[config.mk]
export PLATFORM = asap7
export DESIGN_NAME = vga_descrambler
export DESIGN_NICKNAME = d
export VERILOG_FILES = /design/src/rtl/vga_scramble_pkg.sv /design/src/rtl/vga_lfsr12.sv /design/src/rtl/vga_descrambler.sv
export SDC_FILE = /design/constraint.sdc
export NUM_CORES = 1
export LEC_CHECK = 0
export CAP_MARGIN = 20
export CORE_MARGIN = 2
export CORE_UTILIZATION = 50
export CORNER = TC
export DETAILED_ROUTE_END_ITERATION = 10
export DONT_BUFFER_PORTS = 1
export GPL_ROUTABILITY_DRIVEN = 1
export HOLD_SLACK_MARGIN = 15.0
export PLACE_DENSITY = 0.75
export SLEW_MARGIN = 25
export SYNTH_ARGS = -nofsm -noshare
export SYNTH_HDL_FRONTEND = slang
export SYNTH_SLANG_ARGS = --single-unit
[constraint.sdc]
# times in ps, capacitances in fF
create_clock -name clk -period 650 [get_ports clk]
set_clock_uncertainty 5 [all_clocks]
set_input_delay 32.5 -clock clk [delete_from_list [all_inputs] [get_ports clk]]
set_output_delay 32.5 -clock clk [all_outputs]
set_load 0.5 [all_outputs]
[src/rtl/vga_scramble_pkg.sv]
// Constants and helpers shared by the VGA scrambler and descrambler.
// Both ends must step identical LFSRs from identical seeds.
package vga_scramble_pkg;

    localparam logic [11:0] KEY_SEED  = 12'hACE;
    localparam logic [11:0] KEY_TAPS  = 12'hE08;
    localparam logic [11:0] CODE_TAPS = 12'h829;

    typedef logic [11:0] rgb444_t;

    typedef enum logic {
        UNSYNC = 1'b0,
        RUN    = 1'b1
    } dscr_state_t;

    // Right-shift LFSR: feedback is the parity of the tapped bits, entering at bit 11.
    function automatic logic [11:0] lfsr12_next(input logic [11:0] s, input logic [11:0] taps);
        return {^(s & taps), s[11:1]};
    endfunction

endpackage

[src/rtl/vga_lfsr12.sv]
// 12-bit LFSR with synchronous seed load (priority) and step enable.
// Holds its value when neither load nor step is asserted.
module vga_lfsr12
    import vga_scramble_pkg::*;
#(
    parameter logic [11:0] TAPS = CODE_TAPS
) (
    input  logic        clk,
    input  logic        reset_n,
    input  logic        load,
    input  logic [11:0] seed,
    input  logic        step,
    output logic [11:0] state
);

    logic [11:0] state_q;
    logic [11:0] state_d;

    always_comb begin
        state_d = state_q;
        if (load) begin
            state_d = seed;
        end else if (step) begin
            state_d = lfsr12_next(state_q, TAPS);
        end
    end

    always_ff @(posedge clk or negedge reset_n) begin
        if (!reset_n) begin
            state_q <= '0;
        end else begin
            state_q <= state_d;
        end
    end

    assign state = state_q;

endmodule

[src/rtl/vga_descrambler.sv]
// Removes the key and code LFSR streams from a scrambled RGB444 pixel stream
// and reports lock once the code has stayed stable for LOCK_CYCLES after resync.
module vga_descrambler
    import vga_scramble_pkg::*;
#(
    parameter int LOCK_CYCLES = 16
) (
    input  logic        clk,
    input  logic        reset_n,
    input  logic [11:0] code,
    input  logic        resync,
    input  logic [3:0]  red_in,
    input  logic [3:0]  green_in,
    input  logic [3:0]  blue_in,
    output logic [3:0]  red_out,
    output logic [3:0]  green_out,
    output logic [3:0]  blue_out,
    output logic        locked
);

    localparam int            CW       = $clog2(LOCK_CYCLES + 1);
    localparam logic [CW-1:0] LOCK_MAX = CW'(LOCK_CYCLES);

    dscr_state_t   state_q;
    logic [CW-1:0] cnt_q;
    logic [11:0]   code_q;
    rgb444_t       out_q;
    logic          locked_q;

    rgb444_t       word_in;
    rgb444_t       key_s;
    rgb444_t       code_s;
    logic          run;
    logic          code_change;
    logic          step;

    assign word_in     = {red_in, green_in, blue_in};
    assign run         = (state_q == RUN);
    assign code_change = (code != code_q);
    // A code change drops to UNSYNC and freezes both streams until the next resync.
    assign step        = run && !resync && !code_change;

    vga_lfsr12 #(.TAPS(KEY_TAPS)) u_key_lfsr (
        .clk     (clk),
        .reset_n (reset_n),
        .load    (resync),
        .seed    (KEY_SEED),
        .step    (step),
        .state   (key_s)
    );

    vga_lfsr12 #(.TAPS(CODE_TAPS)) u_code_lfsr (
        .clk     (clk),
        .reset_n (reset_n),
        .load    (resync),
        .seed    (code),
        .step    (step),
        .state   (code_s)
    );

    always_ff @(posedge clk or negedge reset_n) begin
        if (!reset_n) begin
            state_q  <= UNSYNC;
            cnt_q    <= '0;
            code_q   <= '0;
            out_q    <= '0;
            locked_q <= 1'b0;
        end else begin
            out_q <= run ? (word_in ^ key_s ^ code_s) : word_in;
            if (resync) begin
                state_q  <= RUN;
                code_q   <= code;
                cnt_q    <= '0;
                locked_q <= 1'b0;
            end else if (run && code_change) begin
                state_q  <= UNSYNC;
                locked_q <= 1'b0;
            end else if (run) begin
                if (cnt_q != LOCK_MAX) begin
                    cnt_q <= cnt_q + 1'b1;
                end
                locked_q <= (cnt_q == LOCK_MAX);
            end else begin
                locked_q <= 1'b0;
            end
        end
    end

    assign red_out   = out_q[11:8];
    assign green_out = out_q[7:4];
    assign blue_out  = out_q[3:0];
    assign locked    = locked_q;

endmodule

==> implementation parameters, run 1 <==
Parameter                              Value

Outcome
  Outcome ... completed

Placement
  Last weighted congestion value of the routability-driven placer ... 0.527
  Cell count after placement ... 412
  Place WS ... 288 ps
  HPWL reported at the end of detailed placement ... 605 um
  Number of input and output port buffers inserted ... 0
  Cell area reported after detailed placement ... 49.4 um2

Layout
  Final Cell Area ... 57.6 um2
  Utilization of the core after routing ... 63.1%
  Final-stage net count ... 475
  Fraction of final layout cells with drive strength greater than 1 ... 39.4%
  Total inserted antenna cells ... 0
  Area Growth Syn to Fin ... 21.7%
  Filler-free cell count of the finished design ... 519

Timing
  Pin slew with the least headroom to its limit ... 202 ps
  RSZ-0062 raised after global routing ... false
  Worst slew margin ... 36.9%
  Max Transition Viols Final ... 0
  Final hold violation count ... 0
  Final critical delay including setup and external delays ... 372 ps
  Endpoints failing setup ... 0
  Worst hold margin ... 19.0 ps
  Final clock period utilization by the worst path ... 57.3%
  Worst-case setup margin in the final layout ... 278 ps
  Sum of negative setup slack ... 0 ps
  Highest attainable clock frequency ... 2.69 GHz

Power and ir drop
  Switching part of the total ... 33.0%
  Power share of the combinational group ... 27.2%
  Cell leakage power ... 36.7 nW
  Reported net switching power ... 0.0637 mW
  Seq pwr share ... 46.2%
  Part of the total power dissipated in the clock network ... 26.6%
  Power Internal ... 0.130 mW
  Total power draw ... 0.193 mW
  Worst IR drop on VDD ... 1.03 mV
  Total power density per cell area ... 3350 nW/um2

Clock tree
  Count of instances resized after the clock tree is built ... 0
  Count of buffers added by post-CTS timing repair for setup ... 0
  Clock root buffer ... BUFx2
  Number of buffers created by CTS ... 5
  Buffer depth of the longest clock path ... 2
  Register clock-pin slew on the reported worst setup and hold paths ... 55 ps
  CTS Hold Bufs ... 92
  Clock Sinks ... 55
  CTS tree ... built
  Depth of the CTS H-tree ... 2
  Later-pin clock latency in the skew report ... 62 ps

Hold path
  Path category of the worst min-delay check ... input pin to register

Critical path
  CP max-delay cell ... OR4x1
  Top fanout value on the critical path ... 20
  Max incr delay on CP ... 99 ps
  Kind of launch point of the worst setup path ... register
  Buffer and inverter count on the worst path ... 0
  Cell-by-cell listing of the critical path ... XNOR2x2 -> OR4x1 -> OR4x1 -> OAI21x1 -> OA211x2
  Critical path's most frequent cell ... OR4x1
  Critical Path AT ... 410 ps
  Cell class contributing the biggest share of worst-path delay ... simple AND/OR/NAND/NOR gates
  Crit path capture type ... register
  Data required, critical path ... 688 ps
  WS Path Type ... register to register

Route
  Number of remaining DRC errors ... 0
  Overall via count from detail_route ... 3,366
  WL/cell ... 1.86 um
  First-pass detailed-route iteration total ... 4
  Final WL ... 963 um
  Antenna violation net count after detailed routing ... 0
  Average via count per standard cell ... 6.49
  Number of violations reported at the end of detailed-routing iteration 0 ... 146

Floorplan
  Horizontal die dimension ... 13.7 um
  Core Rows ... 35
  Placeable core region ... 91.3 um2
  Chip height ... 13.7 um
  Die footprint ... 189 um2
  Initial standard-cell utilization of the core ... 51.9%
  Ports ... 40

Run
  Total of max-cap violations ... 0

Synthesis
  Number of synthesized register bits ... 55
  Count of mapped cells out of synthesis ... 310
  Avg Cell Area, Syn ... 0.153 um2
  Synthesis warning total ... 1
  Post-synthesis sequential area ratio ... 44.0%
  Synthesized area ... 47.4 um2
  Number of unique standard cell types used by synthesis ... 31

Global routing
  Overall fraction of global-route tracks in use ... 6.03%
  First-pass GRT wire length ... 1.54 mm
  Global route overflow ... 0
  Pin count of the biggest net entering global routing ... 56
  Vias in the first global route ... 3,157
layout by cell type, fill, tap and decap left out, drive strengths merged:
cell type / instances
AOI21: 2
CKINVDC: 1
XNOR2: 22
OA21: 6
AO21: 20
AND2: 3
AO22: 3
OR5: 5
OAI21: 3
NAND3: 2
OAI22: 3
OA22: 1
AOI22: 3
AO221: 10
OA211: 9
AND4: 4
AND3: 15
AND5: 5
INV: 33
BUF: 105
XOR2: 20
OR4: 2
DFFASRHQN: 55
NOR2: 21
OR3: 3
TIEHI: 55
OR2: 8
NAND2: 30
registers in the layout, summed over array words and instances (netlist names):
name               flops
u_key_lfsr.state      12
u_code_lfsr.state     12
code_q                12
locked                 1
cnt_q                  5
run                    1
out_q                 12
cell families (layout without fill, tap and decap cells):
| family | after synthesis | after routing | synth area share, % |
|---|---|---|---|
| DFF | 55 | 55 | 44.0 |
| other | 1 | 55 | 0.0923 |
| buffers and inverters | 54 | 139 | 7.94 |
| and+or+nand+nor | 98 | 98 | 19.2 |
| AOI/OAI and AO/OA | 60 | 60 | 14.5 |
| xor gates and xnor gates | 42 | 42 | 14.2 |
metal layers:
layer  track usage [%]  part of all wire (%)  up-vias  routed length (um)
M2                14.2                    38     1861                 363
M6                   0                     0        0                   0
M3                11.7                    48      222                 465
M5                1.75                   3.7        0                  36
M7                   0                     0        -                   0
M4                1.77                    10       27                  98
M1                   -                     -     1256                   -
worst min-delay path: cells and delay by family:
kind	cells	cell delay, ps
buffers and inverters	3	51
xor gates and xnor gates	1	25
Yosys cell counts (all sizes together):
| master | n | share of area (%) |
|---|---|---|
| AND3 | 15 | 2.8 |
| AND5 | 5 | 1.2 |
| INV | 32 | 3.0 |
| OA22 | 1 | 0.31 |
| NAND3 | 2 | 0.68 |
| DFFASRHQN | 55 | 44 |
| AND2 | 3 | 0.55 |
| OR3 | 3 | 0.55 |
| OR4 | 2 | 0.43 |
| AO21 | 20 | 3.7 |
| OAI22 | 3 | 0.92 |
| BUF | 22 | 5.0 |
| OA211 | 9 | 2.2 |
| XOR2 | 20 | 6.8 |
| OR2 | 8 | 1.5 |
| AO221 | 10 | 3.1 |
| NAND2 | 30 | 5.5 |
| AO22 | 3 | 0.83 |
| OR5 | 5 | 1.2 |
| XNOR2 | 22 | 7.4 |
| OA21 | 6 | 1.3 |
| TIEHI | 1 | 0.092 |
| AND4 | 4 | 0.89 |
| AOI22 | 3 | 0.92 |
| AOI21 | 2 | 0.49 |
| NOR2 | 21 | 3.9 |
| OAI21 | 3 | 0.74 |
worst paths after layout:
check                      cells after the start                   to  slack (ps)           startpoint
setup / recovery                               5             cnt_q[2]         278            code_q[3]
hold / removal                                 4             out_q[7]          19          green_in[3]
setup reg to reg                               5             cnt_q[2]         278            code_q[3]
hold reg to reg                                2  u_key_lfsr.state[7]          67  u_key_lfsr.state[8]
max in group asynchronous                      4            code_q[3]         563              reset_n
min in group asynchronous                      4             out_q[4]          24              reset_n
power groups by stage:
| stage | clock network (mW) | logic (mW) | registers, mW |
|---|---|---|---|
| 2_1_floorplan | 0 | 0.0400 | 0.0896 |
| 6_report | 0.0514 | 0.0526 | 0.0893 |
| 3_3_place_gp | 0 | 0.0352 | 0.0919 |
| 4_1_cts | 0.0519 | 0.0516 | 0.0893 |
| 5_1_grt | 0.0551 | 0.0555 | 0.0899 |
| 3_5_place_dp | 0 | 0.0356 | 0.0920 |
cell type report:
| cell class | count | area [um2] |
|---|---|---|
| timing repair buffer | 99 | 7.23 |
| sequential | 55 | 20.8 |
| clock buffer | 6 | 0.569 |
| clock inverter | 2 | 0.437 |
| multi-input combinational | 200 | 22.7 |
| inverter | 32 | 1.40 |
| tap | 70 | 2.04 |
| fill | 473 | 33.7 |
| tie | 55 | 2.41 |
(Power assumes the default switching activity.)
==> inputs of run 2 (changes only) <==
==> constraint.sdc (replaced) <==
# times in ps, capacitances in fF
create_clock -name clk -period 367 [get_ports clk]
set_clock_uncertainty 5 [all_clocks]
set_input_delay 18.35 -clock clk [delete_from_list [all_inputs] [get_ports clk]]
set_output_delay 18.35 -clock clk [all_outputs]
set_load 0.5 [all_outputs]
==> implementation parameters, run 2 (synthesis gave the netlist of run 1 again) <==
Parameter                              Value

Route
  Number of violations reported at the end of detailed-routing iteration 0 ... 118 (was 146)
  Overall via count from detail_route ... 3,420 (was 3,366)
  WL/cell ... 1.81 um (was 1.86 um)
  Average via count per standard cell ... 6.36 (was 6.49)
  Final WL ... 973 um (was 963 um)
  Number of remaining DRC errors ... 0 (unchanged)
  First-pass detailed-route iteration total ... 4 (unchanged)
  Antenna violation net count after detailed routing ... 0 (unchanged)

Clock tree
  Buffer depth of the longest clock path ... 2 (unchanged)
  Number of buffers created by CTS ... 5 (unchanged)
  Count of buffers added by post-CTS timing repair for setup ... 0 (unchanged)
  Register clock-pin slew on the reported worst setup and hold paths ... 50 ps (was 55 ps)
  Later-pin clock latency in the skew report ... 61 ps (was 62 ps)
  Depth of the CTS H-tree ... 2 (unchanged)
  Clock Sinks ... 55 (unchanged)
  Clock root buffer ... BUFx2 (unchanged)
  CTS tree ... built (unchanged)

Hold path
  Path category of the worst min-delay check ... input pin to register (unchanged)
  Hold-critical path depth ... 5 (was 4)

Placement
  Cell count after placement ... 416 (was 412)
  Cell area reported after detailed placement ... 49.8 um2 (was 49.4 um2)
  HPWL reported at the end of detailed placement ... 602 um (was 605 um)
  Last weighted congestion value of the routability-driven placer ... 0.524 (was 0.527)
  Place WS ... 41.8 ps (was 288 ps)
  Number of input and output port buffers inserted ... 0 (unchanged)

Timing
  Worst-case setup margin in the final layout ... 21.9 ps (was 278 ps)
  Final clock period utilization by the worst path ... 94.0% (was 57.3%)
  Pin slew with the least headroom to its limit ... 188 ps (was 202 ps)
  RSZ-0062 raised after global routing ... false (unchanged)
  Endpoints failing setup ... 0 (unchanged)
  Worst slew margin ... 41.3% (was 36.9%)
  Sum of negative setup slack ... 0 ps (unchanged)
  Final critical delay including setup and external delays ... 345 ps (was 372 ps)
  Worst hold margin ... 16.0 ps (was 19.0 ps)
  Max Transition Viols Final ... 0 (unchanged)
  Highest attainable clock frequency ... 2.90 GHz (was 2.69 GHz)
  Final hold violation count ... 0 (unchanged)

Global routing
  Pin count of the biggest net entering global routing ... 56 (unchanged)
  Overall fraction of global-route tracks in use ... 6.16% (was 6.03%)
  Global route overflow ... 0 (unchanged)
  First-pass GRT wire length ... 1.55 mm (was 1.54 mm)
  Vias in the first global route ... 3,147 (was 3,157)

Critical path
  Kind of launch point of the worst setup path ... register (unchanged)
  WS Path Type ... register to register (unchanged)
  Data required, critical path ... 425 ps (was 688 ps)
  Crit path capture type ... register (unchanged)
  Critical Path AT ... 403 ps (was 410 ps)
  Worst R2R Path Depth ... 6 (was 5)
  Top fanout value on the critical path ... 11 (was 20)

Layout
  Fill cell count ... 478 (was 473)
  Final Cell Area ... 58.8 um2 (was 57.6 um2)
  Utilization of the core after routing ... 64.4% (was 63.1%)
  Fraction of final layout cells with drive strength greater than 1 ... 41.9% (was 39.4%)
  Final-stage net count ... 494 (was 475)
  Area Growth Syn to Fin ... 24.2% (was 21.7%)
  Filler-free cell count of the finished design ... 538 (was 519)
  Highest-count cells in the layout ignoring fill and taps ... BUFx2, DFFASRHQNx1, TIEHIx1 (unchanged)
  Commonest non-fill, non-tap cell in the layout ... BUFx2 (unchanged)
  Total inserted antenna cells ... 0 (unchanged)

Floorplan
  Die footprint ... 189 um2 (unchanged)
  Core Rows ... 35 (unchanged)
  Horizontal die dimension ... 13.7 um (unchanged)
  Chip height ... 13.7 um (unchanged)
  Ports ... 40 (unchanged)
  Placeable core region ... 91.3 um2 (unchanged)
  Initial standard-cell utilization of the core ... 51.9% (unchanged)

Power and ir drop
  Total power draw ... 0.342 mW (was 0.193 mW)
  Cell leakage power ... 38.1 nW (was 36.7 nW)
  Worst IR drop on VDD ... 1.98 mV (was 1.03 mV)
  Total power density per cell area ... 5810 nW/um2 (was 3350 nW/um2)

Run
  Total of max-cap violations ... 0 (unchanged)

Outcome
  Outcome ... completed (unchanged)
[run 2: changes by cell type in the layout (fill, tap and decap cells not counted)]
cell / before / now
BUFx3: 1 / 5
BUFx2: 103 / 119
CKINVDCx6p67: 1 / 0
[run 2: layer usage]
layer	GRT usage [%]	wire length, um	vias to the layer above
M1	-	-	1294
M2	14.5	359	1882
M3	12.4	480	218
M4	1.48	104	26
M5	1.54	29	0
M6	0	0	0
M7	0	0	-
[run 2: repair_timing]
| action | 4_1_cts | 5_1_grt |
|---|---|---|
| resized for setup | 0 | 0 |
| endpoints found under the setup margin | 0 | 0 |
| hold buffers | 102 | 12 |
| hold endpoints to repair | 101 | 61 |
[run 2: where the power goes]
group          internal [mW]  switching, mW  leakage, nW
clock network         0.0294         0.0562        0.819
registers              0.146         0.0110         9.53
logic                 0.0571         0.0417         27.8
total                  0.233          0.109         38.1
[run 2: final timing paths]
path	start	to	slack, ps
min in group asynchronous	reset_n	u_key_lfsr.state[5]	18
min reg2reg	u_key_lfsr.state[7]	u_key_lfsr.state[6]	70
max	code_q[3]	u_code_lfsr.state[0]	22
max in group asynchronous	reset_n	cnt_q[0]	291
min	code[2]	code_q[2]	16
max reg2reg	code_q[3]	u_code_lfsr.state[0]	22
[run 2: critical path, stage by stage (launching register included)]
cell	delay, ps
DFFASRHQNx1	94
AO22x1	40
OR5x1	47
OR5x1	78
AND3x1	32
AO221x1	32
BUFx2	21
[run 2: cell type report]
type,instances,area [um2],share of cell area [%]
well taps,70,2.04,3.47
multi-input cells,200,22.7,38.6
inverters,32,1.40,2.38
flip-flops and latches,55,20.8,35.4
clock inverters,1,0.0875,0.149
tie cells,55,2.41,4.09
clock buffers,7,0.642,1.09
repair buffers,118,8.68,14.7
